==> src/rtl/sd_cmd_responder.sv <==
// sd_cmd_responder: card-side SD CMD line engine; receives 48-bit host commands
// and returns user-supplied R1/R3/R6/R7 responses after the NCR gap.
module sd_cmd_responder #(
    parameter int SYNC_STAGES = 2,
    parameter int NCR_CYCLES  = 2
) (
    input  logic        clk,
    input  logic        rstn,
    input  logic        sdclk,
    input  logic        sdcmd_i,
    output logic        sdcmd_o,
    output logic        sdcmd_oe,
    output logic        cmd_valid,
    output logic [5:0]  cmd_index,
    output logic [31:0] cmd_arg,
    output logic        cmd_crc_err,
    input  logic        rsp_valid,
    output logic        rsp_ready,
    input  logic        rsp_none,
    input  logic        rsp_nocrc,
    input  logic [5:0]  rsp_index,
    input  logic [31:0] rsp_arg,
    output logic        busy
);
    typedef enum logic [2:0] {IDLE, RX, CHECK, WAIT_RSP, NCR, TX} state_t;

    function automatic logic [6:0] crc7(input logic [39:0] d);
        logic [6:0] c;
        c = 7'd0;
        for (int i = 39; i >= 0; i--)
            c = {c[5:0], 1'b0} ^ ((d[i] ^ c[6]) ? 7'h09 : 7'h00);
        return c;
    endfunction

    state_t                 r_state;
    logic [SYNC_STAGES-1:0] r_clk_sync;
    logic [SYNC_STAGES-1:0] r_cmd_sync;
    logic                   r_clk_prev;
    logic [47:0]            r_rx;
    logic [47:0]            r_tx;
    logic [5:0]             r_cnt;
    logic [6:0]             r_ncr;
    logic                   r_sdcmd_o;
    logic                   r_sdcmd_oe;
    logic                   r_cmd_valid;
    logic                   r_cmd_crc_err;
    logic [5:0]             r_cmd_index;
    logic [31:0]            r_cmd_arg;
    logic                   r_rsp_ready;

    logic        w_clk_s;
    logic        w_cmd_s;
    logic        w_rise;
    logic        w_fall;
    logic        w_host_start;
    logic        w_rx_ok;
    logic [6:0]  w_ncr_inc;
    logic [47:0] w_rsp_frame;

    always_comb begin
        w_clk_s      = r_clk_sync[SYNC_STAGES-1];
        w_cmd_s      = r_cmd_sync[SYNC_STAGES-1];
        w_rise       = w_clk_s & ~r_clk_prev;
        w_fall       = ~w_clk_s & r_clk_prev;
        w_host_start = w_rise & ~w_cmd_s;
        w_rx_ok      = r_rx[46] & r_rx[0] & (crc7(r_rx[47:8]) == r_rx[7:1]);
        w_ncr_inc    = (r_ncr == 7'd64) ? r_ncr : r_ncr + 7'd1;
        w_rsp_frame  = {2'b00, rsp_index, rsp_arg,
                        rsp_nocrc ? 7'h7F : crc7({2'b00, rsp_index, rsp_arg}), 1'b1};
    end

    always_ff @(posedge clk or negedge rstn) begin
        if (!rstn) begin
            r_clk_sync <= '1;
            r_cmd_sync <= '1;
            r_clk_prev <= 1'b1;
        end else begin
            r_clk_sync <= {r_clk_sync[SYNC_STAGES-2:0], sdclk};
            r_cmd_sync <= {r_cmd_sync[SYNC_STAGES-2:0], sdcmd_i};
            r_clk_prev <= w_clk_s;
        end
    end

    always_ff @(posedge clk or negedge rstn) begin
        if (!rstn) begin
            r_state       <= IDLE;
            r_rx          <= '0;
            r_tx          <= '1;
            r_cnt         <= '0;
            r_ncr         <= '0;
            r_sdcmd_o     <= 1'b1;
            r_sdcmd_oe    <= 1'b0;
            r_cmd_valid   <= 1'b0;
            r_cmd_crc_err <= 1'b0;
            r_cmd_index   <= '0;
            r_cmd_arg     <= '0;
            r_rsp_ready   <= 1'b0;
        end else begin
            r_cmd_valid   <= 1'b0;
            r_cmd_crc_err <= 1'b0;
            case (r_state)
                IDLE: if (w_host_start) begin
                    r_state <= RX;
                    r_cnt   <= 6'd1;
                    r_rx    <= {r_rx[46:0], w_cmd_s};
                end
                RX: if (w_rise) begin
                    r_rx  <= {r_rx[46:0], w_cmd_s};
                    r_cnt <= r_cnt + 6'd1;
                    if (r_cnt == 6'd47) r_state <= CHECK;
                end
                CHECK: begin
                    r_ncr <= '0;
                    if (w_rx_ok) begin
                        r_cmd_index <= r_rx[45:40];
                        r_cmd_arg   <= r_rx[39:8];
                        r_cmd_valid <= 1'b1;
                        r_rsp_ready <= 1'b1;
                        r_state     <= WAIT_RSP;
                    end else begin
                        r_cmd_crc_err <= 1'b1;
                        r_state       <= IDLE;
                    end
                end
                WAIT_RSP: begin
                    if (w_fall) r_ncr <= w_ncr_inc;
                    // a new host command takes priority over a pending response
                    if (w_host_start) begin
                        r_state     <= RX;
                        r_cnt       <= 6'd1;
                        r_rx        <= {r_rx[46:0], w_cmd_s};
                        r_rsp_ready <= 1'b0;
                    end else if (rsp_valid && r_rsp_ready) begin
                        r_rsp_ready <= 1'b0;
                        r_tx        <= w_rsp_frame;
                        r_state     <= rsp_none ? IDLE : NCR;
                    end
                end
                NCR: if (w_fall) begin
                    r_ncr <= w_ncr_inc;
                    if (w_ncr_inc >= 7'(NCR_CYCLES)) begin
                        r_state    <= TX;
                        r_sdcmd_oe <= 1'b1;
                        r_sdcmd_o  <= r_tx[47];
                        r_cnt      <= 6'd1;
                    end
                end
                TX: if (w_fall) begin
                    if (r_cnt == 6'd48) begin
                        r_sdcmd_oe <= 1'b0;
                        r_sdcmd_o  <= 1'b1;
                        r_state    <= IDLE;
                    end else begin
                        r_sdcmd_o <= r_tx[46];
                        r_tx      <= {r_tx[46:0], 1'b1};
                        r_cnt     <= r_cnt + 6'd1;
                    end
                end
                default: r_state <= IDLE;
            endcase
        end
    end

    assign sdcmd_o     = r_sdcmd_o;
    assign sdcmd_oe    = r_sdcmd_oe;
    assign cmd_valid   = r_cmd_valid;
    assign cmd_index   = r_cmd_index;
    assign cmd_arg     = r_cmd_arg;
    assign cmd_crc_err = r_cmd_crc_err;
    assign rsp_ready   = r_rsp_ready;
    assign busy        = (r_state != IDLE);
endmodule

==> config.mk <==
export PLATFORM = ihp-sg13g2
export DESIGN_NAME = sd_cmd_responder
export DESIGN_NICKNAME = d
export VERILOG_FILES = /design/src/rtl/sd_cmd_responder.sv
export SDC_FILE = /design/constraint.sdc
export NUM_CORES = 1
export LEC_CHECK = 0
export BUFFER_PORTS_ARGS = -buffer_cell sg13g2_buf_2
export CORE_MARGIN = 25
export CORE_UTILIZATION = 59
export CTS_CLUSTER_SIZE = 5
export DETAILED_ROUTE_END_ITERATION = 12
export PLACE_DENSITY = 0.81
export SLEW_MARGIN = 20
export SYNTH_ARGS = -nofsm -noshare
export SYNTH_HDL_FRONTEND = slang
export SYNTH_SLANG_ARGS = --single-unit
export TNS_END_PERCENT = 100
==> constraint.sdc <==
create_clock -name clk -period 2.6 [get_ports clk]
set_input_delay 0.52 -clock clk [delete_from_list [all_inputs] [get_ports clk]]
set_output_delay 0.52 -clock clk [all_outputs]
set_load 0.03 [all_outputs]
==> impl_results.md, run 1 <==
* Most frequent cells in the layout: dfrbpq_1 (159), xnor2_1 (137), buf_2 (93)
* Rows at 41
* Simple-Gate Fraction of Synth Area at 0.0986
* Fin Setup TNS at 0 ns
* Layout cell share with drive strength beyond 1 at 0.154
* Area of the core at 24600 sq um
* Min-delay src: r_cmd_sync[0]$_DFF_PN1_
* Clk buf depth at 3
* Metal4 wire len at 901 um
* YS warnings at 1
* Post-synthesis compound-gate area fraction at 0.0811
* Fill count at 1034
* Crit path kind: reg2reg
* Cts bufs inserted at 49
* Fmax at 0.412 GHz
* Worst setup EP type: flip-flop
* Reg-to-Reg Start: r_rx[43]$_DFFE_PN0P_
* Root Buffer: buf_8
* Largest net degree at the start of global routing at 17
* P_leak at 589 nW
* H-tree levels at 5
* CP cell instances: xnor2_1 > xnor2_1 > xnor2_1 > xnor2_1 > xnor2_1 > xnor2_1 > xnor2_1 > nor4_2 > nand4_1 > buf_1 > buf_1 > mux2_1
* Avg Synthesized Cell Area at 19.1 sq um
* R2r setup slk at 0.17 ns
* Slew at the pin closest to its max-slew limit at 0.363 ns
* Global-route wire length before repair at 42500 um
* Worst-path maximum fanout at 8
* Antenna Cells at 0
* Detailed Place HPWL at 20400 um
* Slowest CP cell: dfrbpq_1
* GRT Overall Usage at 0.0816
* Layout net count at 996
* Area delta synth->final at 16.0%
* Seq/Total Area, Yosys at 0.518
* Fin crit period at 2.43 ns
* # Taps at 0
* Slew HR at 0.855
* CP required at 2.85 ns
* Hold EP: r_cmd_sync[1]$_DFF_PN1_
* WP data arrival at 2.68 ns
* Mapped Area at 15000 sq um
* Largest family of logic cells by synthesized area: XOR/XNOR gates
* Skew-Pair Late Insertion Delay at 0.37 ns
* Top-area cell type share of the netlist area at 0.518
* CP startpoint kind: flip-flop
* Initial core utilization at 0.610
* # IOs at 89
* Synth Register Bits at 159
* Initial DRC Count at 373
* DIE AREA at 43900 sq um
* Wl on Metal2 at 15300 um
* Number of global-route vias before repair at 6223
* Mux contribution to synthesized area at 0.106
* Clock Skew at 0.00730 ns
* Grt ovf at 0
* Antenna Nets Post-Route at 0
* CTS tree: done
* Metal3 Wirelength at 10600 um
* Yosys cell types at 31
* Via count at 6043
* Drt drc at 0
* HP Class: reg2reg
* Pre-Repair DR Iteration Count at 5
* Worst reg2reg endpoint: cmd_arg[8]$_DFFE_PN0P_
* Max-fanout violation count at 1
* P per Cell Area at 423 nW/um^2
* Hold-fix buffers, CTS at 0
* Vias/cell at 6.36
* Mapped Nets at 830
* Synth Instances at 785
* Final wirelength at 26800 um
* Failing checks: max-fanout violations
* Initial antenna violation count at 0
* Crit-path max cell delay at 0.25 ns
* Port Buffers at 88
* Clock transition at the registers of the reported paths at 0.03 ns
* WL/cell at 28.2 um
* MaxCap Viol Count at 0
* Worst VDD drop at 0.00744 V
* Commonest non-fill, non-tap cell in the layout: dfrbpq_1
* Path depth of the worst reg2reg path at 12
* Run status: complete, but fails checks
* CTS Sinks at 159
* Final Hold Fails at 0
* Xor and xnor area share after synthesis at 0.157
* Synth area leaders: dfrbpq_1 (52%), xnor2_1 (13%), mux2_1 (11%)
* Yosys top cell by area: dfrbpq_1
* Die height at 210 um
* GPL Wtd Cong at 0.494
* Final period util at 0.934
* Die Wd at 210 um
* Finished Core Util at 0.708
* CP most frequent cell: xnor2_1
* Max-slew violations at 0
* Hold Crit Depth at 0
* Final number of setup-violating endpoints at 0
==> cells in the mapped netlist <==
| cell | n |
|---|---|
| dfrbpq_1 | 159 |
| xnor2_1 | 137 |
| mux2_1 | 88 |
| o21ai_1 | 64 |
| nor2_1 | 59 |
| nand2_1 | 57 |
| a21oi_1 | 52 |
| buf_1 | 47 |
| xor2_1 | 26 |
| inv_1 | 10 |
| nand2b_1 | 10 |
| nand3_1 | 9 |
| nor2b_1 | 9 |
| nor3_1 | 9 |
| a22oi_1 | 8 |
| and2_1 | 6 |
| nand4_1 | 6 |
| nor4_1 | 6 |
| a21o_1 | 4 |
| buf_4 | 4 |
| nand3b_1 | 3 |
| a221oi_1 | 2 |
| buf_16 | 2 |
| and3_1 | 1 |
| and4_1 | 1 |
| buf_2 | 1 |
| buf_8 | 1 |
| nor2_2 | 1 |
| nor4_2 | 1 |
| or2_1 | 1 |
| or3_1 | 1 |
==> worst max-delay path, delay by kind of cell, from the launching register on <==
| family | cells | cell delay [ns] |
|---|---|---|
| XOR/XNOR | 7 | 1.24 |
| buffers and inverters | 2 | 0.30 |
| flip-flops | 1 | 0.25 |
| multiplexers | 1 | 0.17 |
| AND/OR/NAND/NOR | 2 | 0.37 |
==> power by group <==
group          total, mW  internal [mW]  switching, mW
combinational       1.15          0.563          0.585
clock               2.62           1.82          0.795
sequential          3.62           3.50          0.113
==> state kept, by name, summed over array words and instances (netlist names), 2 cells and up <==
register and flops:
r_ncr 7, r_cnt 6, r_state 3, r_rx 48, r_tx 47, cmd_index 6, r_cmd_sync 2, r_clk_sync 2
cmd_arg 32
==> cell type report <==
| type | instances | area [sq um] | area share |
|---|---|---|---|
| Timing Repair Buffer | 170 | 1420 | 0.0813 |
| Multi-Input combinational cell | 561 | 6660 | 0.382 |
| Sequential cell | 159 | 7790 | 0.447 |
| Clock buffer | 49 | 1500 | 0.0863 |
| Clock inverter | 1 | 5.44 | 0.000312 |
| Inverter | 10 | 54.4 | 0.00312 |
==> logic make-up (layout without fill, tap and decap cells) <==
group / count (synthesis) / in the layout
simple gates: 180 / 180
xor+xnor: 163 / 163
mux: 88 / 88
flops: 159 / 159
buf+inv: 65 / 230
compound gates: 130 / 130
==> stage by stage <==
step | total power, mW | cells | cell area (sq um) | worst slack (ns) | hold WS [ns]
floorplan | 4.50 | 785 | 15000 | 0.518 | 0.184
global placement | 4.72 | 894 | 15900 | 0.250 | 0.186
detailed placement | 4.77 | 894 | 15900 | 0.100 | 0.186
CTS | 7.40 | 944 | 17400 | 0.0540 | 0.193
global route | 7.63 | 950 | 17400 | -0.0206 | 0.194
finish | 7.38 | 950 | 17400 | 0.171 | 0.192
==> per-layer routing <==
layer | vias to the layer above | track usage | share of wire
Metal4 | 0 | 0.000784 | 0.034
Metal3 | 160 | 0.115 | 0.40
Metal1 | 3090 | - | -
Metal5 | - | 0 | 0
Metal2 | 2793 | 0.223 | 0.57
==> worst max path at each step <==
stage | endpoint | startpoint
floorplan | cmd_arg[29]$_DFFE_PN0P_ | r_rx[43]$_DFFE_PN0P_
global placement | cmd_arg[31]$_DFFE_PN0P_ | r_rx[42]$_DFFE_PN0P_
detailed placement | cmd_arg[29]$_DFFE_PN0P_ | r_rx[42]$_DFFE_PN0P_
CTS | cmd_arg[29]$_DFFE_PN0P_ | r_rx[42]$_DFFE_PN0P_
global route | cmd_arg[6]$_DFFE_PN0P_ | r_rx[43]$_DFFE_PN0P_
finish | cmd_arg[8]$_DFFE_PN0P_ | r_rx[43]$_DFFE_PN0P_
==> repair_timing <==
| action | CTS | global route |
|---|---|---|
| gates resized for setup | 0 | 2 |
| setup buffers | 0 | 6 |
| setup endpoints to repair | 0 | 36 |
Note: power is estimated with default switching activity, not from simulation.
==> run 2, diff against run 1 <==
--- a/config.mk
+++ b/config.mk
@@ -7,10 +7,10 @@
 export LEC_CHECK = 0
 export BUFFER_PORTS_ARGS = -buffer_cell sg13g2_buf_2
 export CORE_MARGIN = 25
-export CORE_UTILIZATION = 59
+export CORE_UTILIZATION = 35
 export CTS_CLUSTER_SIZE = 5
 export DETAILED_ROUTE_END_ITERATION = 12
-export PLACE_DENSITY = 0.81
+export PLACE_DENSITY = 0.52
 export SLEW_MARGIN = 20
 export SYNTH_ARGS = -nofsm -noshare
 export SYNTH_HDL_FRONTEND = slang
==> run 2 against run 1 <==
Compared with the run above:
- the run still ends with max-fanout violations unresolved
- maximum frequency up 2.4%
- sequential cell count unchanged
- first-iteration DRC count down 42%
- total power about the same
- global-route usage down 2.5 points
- worst setup slack better by 0.057 ns
- final cell count up 0.63%
- register-to-register slack better by 0.06 ns
- largest cell class unchanged
==> impl_results.md, run 2 (same netlist as run 1, synthesis figures left out) <==
* DP Worst Slack at 0.129 ns
* Slew at the pin closest to its max-slew limit at 0.490 ns
* Antenna Cells at 0
* Largest net degree at the start of global routing at 17
* Most frequent cells in the layout: dfrbpq_1 (159), xnor2_1 (137), buf_2 (93)
* Port Buffers at 88
* Detailed Place HPWL at 21700 um
* Crit-path max cell delay at 0.24 ns
* Failing checks: max-fanout violations
* Slowest CP cell: dfrbpq_1
* Run status: complete, but fails checks
* Fin Setup TNS at 0 ns
* Antenna Nets Post-Route at 0
* Number of global-route vias before repair at 6254
* Layout net count at 1002
* Slew HR at 0.805
* Clock transition at the registers of the reported paths at 0.03 ns
* Die height at 257 um
* CP required at 2.85 ns
* WP data arrival at 2.62 ns
* Clock Skew at 0.00656 ns
* GRT Overall Usage at 0.0570
* Placed cells at 904
* Cts bufs inserted at 49
* WL/cell at 29.1 um
* Final instance area at 17500 sq um
* Rows at 54
* Fmax at 0.422 GHz
* Layout cell share with drive strength beyond 1 at 0.152
* CP most frequent cell: xnor2_1
* Final Hold Fails at 0
* P per Cell Area at 422 nW/um^2
* Worst setup EP type: flip-flop
* Pre-Repair DR Iteration Count at 4
* Area of the core at 42100 sq um
* Final wirelength at 27800 um
* Root Buffer: buf_8
* Initial DRC Count at 215
* Post-route non-filler standard cell count at 956
* Commonest non-fill, non-tap cell in the layout: dfrbpq_1
* Worst-path maximum fanout at 8
* Clk buf depth at 3
* MaxCap Viol Count at 0
* Worst hold margin at 0.192 ns
* Final period util at 0.912
* # IOs at 89
* Max-fanout violation count at 1
* Via count at 5685
* R2r setup slk at 0.23 ns
* Crit path kind: reg2reg
* Skew-Pair Late Insertion Delay at 0.37 ns
* Area delta synth->final at 16.2%
* Fin crit period at 2.37 ns
* HP Class: reg2reg
* Worst VDD drop at 0.00995 V
* Drt drc at 0
* DIE AREA at 66200 sq um
* H-tree levels at 5
* Max-slew violations at 0
* CP cell instances: xnor2_1 > xnor2_1 > xnor2_1 > xor2_1 > xnor2_1 > xnor2_1 > xnor2_1 > nor4_2 > nand4_1 > buf_4 > buf_1 > mux2_1
* Hold-fix buffers, CTS at 0
* CTS tree: done
* Initial antenna violation count at 0
* Final number of setup-violating endpoints at 0
* Top reg by flops: r_rx
* P_leak at 1640 nW
* Setup ws final at 0.228 ns
* Die Wd at 257 um
* Placed cell areas at 15900 sq um
* Global-route wire length before repair at 43000 um
* Initial core utilization at 0.357
* # Taps at 0
* CP startpoint kind: flip-flop
* CTS Sinks at 159
* Grt ovf at 0
* Vias/cell at 5.95
* GPL Wtd Cong at 0.486
* Largest register FFs at 48
run 2: cell types whose count changed in the layout (fill, tap and decap cells not counted), sizes merged:
| cell | before | now |
|---|---|---|
| buf | 219 | 225 |
run 2: repair_timing:
action                                  in CTS  in global routing
endpoints found under the setup margin       0                 23
setup buffers                                0                  2
gates resized for setup                      0                  1
run 2: area by class of cell:
type,instances,area (sq um)
clock buffers,49,1500
repair buffers,176,1450
multi-input cells,561,6660
flip-flops and latches,159,7790
clock inverters,1,5.44
fillers,2579,24700
inverters,10,54.4
run 2: through the flow:
step	total power [mW]	utilization
after CTS	7.43	0.414
final	7.38	0.415
after global placement	4.77	0.378
after floorplan	4.50	-
after global routing	7.68	0.415
after detailed placement	4.76	0.378
run 2: worst max-delay path: cells and delay by family, from the launching register on:
kind	cells	cell delay, ns
xor+xnor	7	1.12
simple gates	2	0.39
buf+inv	2	0.33
flops	1	0.24
mux	1	0.17
run 2: path summary, 6_finish.rpt:
check	cells past startpoint	startpoint	endpoint
setup / recovery	12	r_rx[42]$_DFFE_PN0P_	cmd_arg[25]$_DFFE_PN0P_
hold / removal	0	r_cmd_sync[0]$_DFF_PN1_	r_cmd_sync[1]$_DFF_PN1_
setup reg to reg	12	r_rx[42]$_DFFE_PN0P_	cmd_arg[25]$_DFFE_PN0P_
hold reg to reg	0	r_cmd_sync[0]$_DFF_PN1_	r_cmd_sync[1]$_DFF_PN1_
max in group asynchronous	5	rstn	r_rx[16]$_DFFE_PN0P_
min in group asynchronous	2	rstn	r_rx[44]$_DFFE_PN0P_
run 2: power breakdown:
group | switching [mW] | internal (mW) | total (mW)
registers | 0.114 | 3.50 | 3.62
logic | 0.549 | 0.564 | 1.11
clock network | 0.826 | 1.82 | 2.65
run 2: metal layers:
| layer | track usage | part of all wire | vias up | wire [um] |
|---|---|---|---|---|
| Metal1 | - | - | 3106 | - |
| Metal3 | 0.0921 | 0.44 | 26 | 12300 |
| Metal4 | 0 | 0.0030 | 0 | 84 |
| Metal5 | 0 | 0 | - | 0 |
| Metal2 | 0.141 | 0.56 | 2553 | 15400 |
==> run 3, diff against run 2 <==
--- a/config.mk
+++ b/config.mk
@@ -11,6 +11,7 @@
 export CTS_CLUSTER_SIZE = 5
 export DETAILED_ROUTE_END_ITERATION = 12
 export PLACE_DENSITY = 0.52
+export REMOVE_ABC_BUFFERS = 1
 export SLEW_MARGIN = 20
 export SYNTH_ARGS = -nofsm -noshare
 export SYNTH_HDL_FRONTEND = slang
==> run 3 against run 2 <==
Compared with the run above:
- the run still ends with max-fanout violations unresolved
- sequential power barely moved
- sequential share of layout area grew 0.18 points
- sequential cell count unchanged
- register-to-register slack hardly changed
- core utilization down 0.16 points
- worst setup slack got worse by 0.0046 ns
- final cell count fell by 0.94%
- critical path type unchanged
- critical endpoint is now cmd_index[3]$_DFFE_PN0P_
- largest cell class unchanged
- largest power group unchanged
==> impl_results.md, run 3 (same netlist as run 1, synthesis figures left out) <==
* Rows at 54
* Die height at 257 um
* MaxCap Viol Count at 0
* P per Cell Area at 423 nW/um^2
* Layout cell share with drive strength beyond 1 at 0.151
* CP cell instances: xnor2_1 > xnor2_1 > buf_2 > xnor2_1 > xor2_1 > xnor2_1 > xnor2_1 > xnor2_1 > nor4_2 > nand4_1 > buf_4 > buf_1 > mux2_1
* Placed cells at 895
* Final instance area at 17400 sq um
* Area of the core at 42100 sq um
* Initial DRC Count at 176
* Layout net count at 993
* Initial core utilization at 0.357
* Placed cell areas at 15900 sq um
* Top reg by flops: r_rx
* CP required at 2.85 ns
* CP startpoint kind: flip-flop
* Final number of setup-violating endpoints at 0
* Max-slew violations at 0
* Final period util at 0.914
* Max-fanout violation count at 1
* Post-route non-filler standard cell count at 947
* Number of global-route vias before repair at 6296
* Total power at 7.36 mW
* Crit-path max cell delay at 0.23 ns
* Reg-to-Reg Start: r_rx[42]$_DFFE_PN0P_
* Final Hold Fails at 0
* R2r setup slk at 0.22 ns
* CTS Sinks at 159
* Antenna Cells at 0
* WL/cell at 28.0 um
* GPL Wtd Cong at 0.479
* Area delta synth->final at 15.8%
* Detailed Place HPWL at 20700 um
* CP delay by family, top: XOR/XNOR gates
* GRT Overall Usage at 0.0551
* Slew HR at 0.865
* Grt ovf at 0
* Slew at the pin closest to its max-slew limit at 0.337 ns
* DIE AREA at 66200 sq um
* Clock Skew at 0.00886 ns
* Pre-Repair DR Iteration Count at 5
* CTS tree: done
* Crit path kind: reg2reg
* Antenna Nets Post-Route at 0
* Largest net degree at the start of global routing at 17
* Hold-fix buffers, CTS at 0
* Hold Crit Depth at 0
* Hold EP: r_cmd_sync[1]$_DFF_PN1_
* Worst VDD drop at 0.00381 V
* RSZ-0062 raised after global routing: no
* Vias/cell at 5.94
* WP data arrival at 2.63 ns
* Finished Core Util at 0.413
* Run status: complete, but fails checks
* Slowest CP cell: dfrbpq_1
* Skew-Pair Late Insertion Delay at 0.37 ns
* Via count at 5623
* Fmax at 0.421 GHz
* # Taps at 0
* Fin crit period at 2.38 ns
* Port Buffers at 88
* Worst reg2reg endpoint: cmd_index[3]$_DFFE_PN0P_
* Worst setup EP type: flip-flop
* Commonest non-fill, non-tap cell in the layout: dfrbpq_1
* HP Class: reg2reg
* # IOs at 89
* Failing checks: max-fanout violations
* Die Wd at 257 um
* Post-CTS sizing at 0
* Min-delay src: r_cmd_sync[0]$_DFF_PN1_
* CP most frequent cell: xnor2_1
* P_leak at 1650 nW
* Clk buf depth at 3
* Final wirelength at 26500 um
* Path depth of the worst reg2reg path at 13
* Drt drc at 0
* Buffers & Inverters on Critical Path at 3
* Clock transition at the registers of the reported paths at 0.03 ns
* Worst-path maximum fanout at 8
* Root Buffer: buf_8
* Global-route wire length before repair at 42100 um
* Largest register FFs at 48
* Initial antenna violation count at 0
* Cts bufs inserted at 49
* Most frequent cells in the layout: dfrbpq_1 (159), xnor2_1 (137), buf_2 (91)
* H-tree levels at 5
-- run 3: how the worst max path moves through the flow --
stage / startpoint / endpoint / slack [ns] / cells after the start
floorplan: r_state[0]$_DFFE_PN0P_ / r_cnt[5]$_DFFE_PN0P_ / -1.92 / 8
CTS: r_rx[42]$_DFFE_PN0P_ / cmd_index[3]$_DFFE_PN0P_ / 0.14 / 12
detailed placement: r_rx[43]$_DFFE_PN0P_ / cmd_arg[30]$_DFFE_PN0P_ / 0.15 / 12
global placement: r_rx[43]$_DFFE_PN0P_ / cmd_arg[22]$_DFFE_PN0P_ / 0.25 / 12
global route: r_rx[46]$_DFFE_PN0P_ / cmd_index[3]$_DFFE_PN0P_ / 0.001 / 12
finish: r_rx[42]$_DFFE_PN0P_ / cmd_index[3]$_DFFE_PN0P_ / 0.22 / 13
-- run 3: what timing repair did --
| item | CTS | global route |
|---|---|---|
| endpoints found under the setup margin | 0 | 24 |
| setup buffers | 0 | 2 |
| hold endpoints to repair | 0 | 0 |
-- run 3: cell type report --
| type | instances | area, sq um |
|---|---|---|
| sequential | 159 | 7790 |
| clock inverter | 1 | 5.44 |
| inverter | 10 | 54.4 |
| timing repair buffer | 167 | 1380 |
| clock buffer | 49 | 1500 |
| multi-input combinational | 561 | 6660 |
| fill | 2545 | 24700 |
-- run 3: through the flow --
| stage | hold slack (ns) | TNS [ns] | setup slack, ns |
|---|---|---|---|
| floorplan | 0.184 | -167.40 | -1.92 |
| global placement | 0.186 | 0 | 0.250 |
| detailed placement | 0.185 | 0 | 0.149 |
| CTS | 0.185 | 0 | 0.141 |
| global route | 0.193 | 0 | 0.00139 |
| finish | 0.187 | 0 | 0.223 |
-- run 3: metal layers --
metal   share of wire  global-route usage  routed length, um
Metal2           0.53               0.131              14100
Metal3           0.46              0.0932              12300
Metal4         0.0027                   0                 71
Metal5              0                   0                  0
-- run 3: power breakdown --
part,switching [mW],internal (mW)
clock,0.805,1.82
combinational,0.553,0.563
sequential,0.110,3.50
total,1.47,5.89
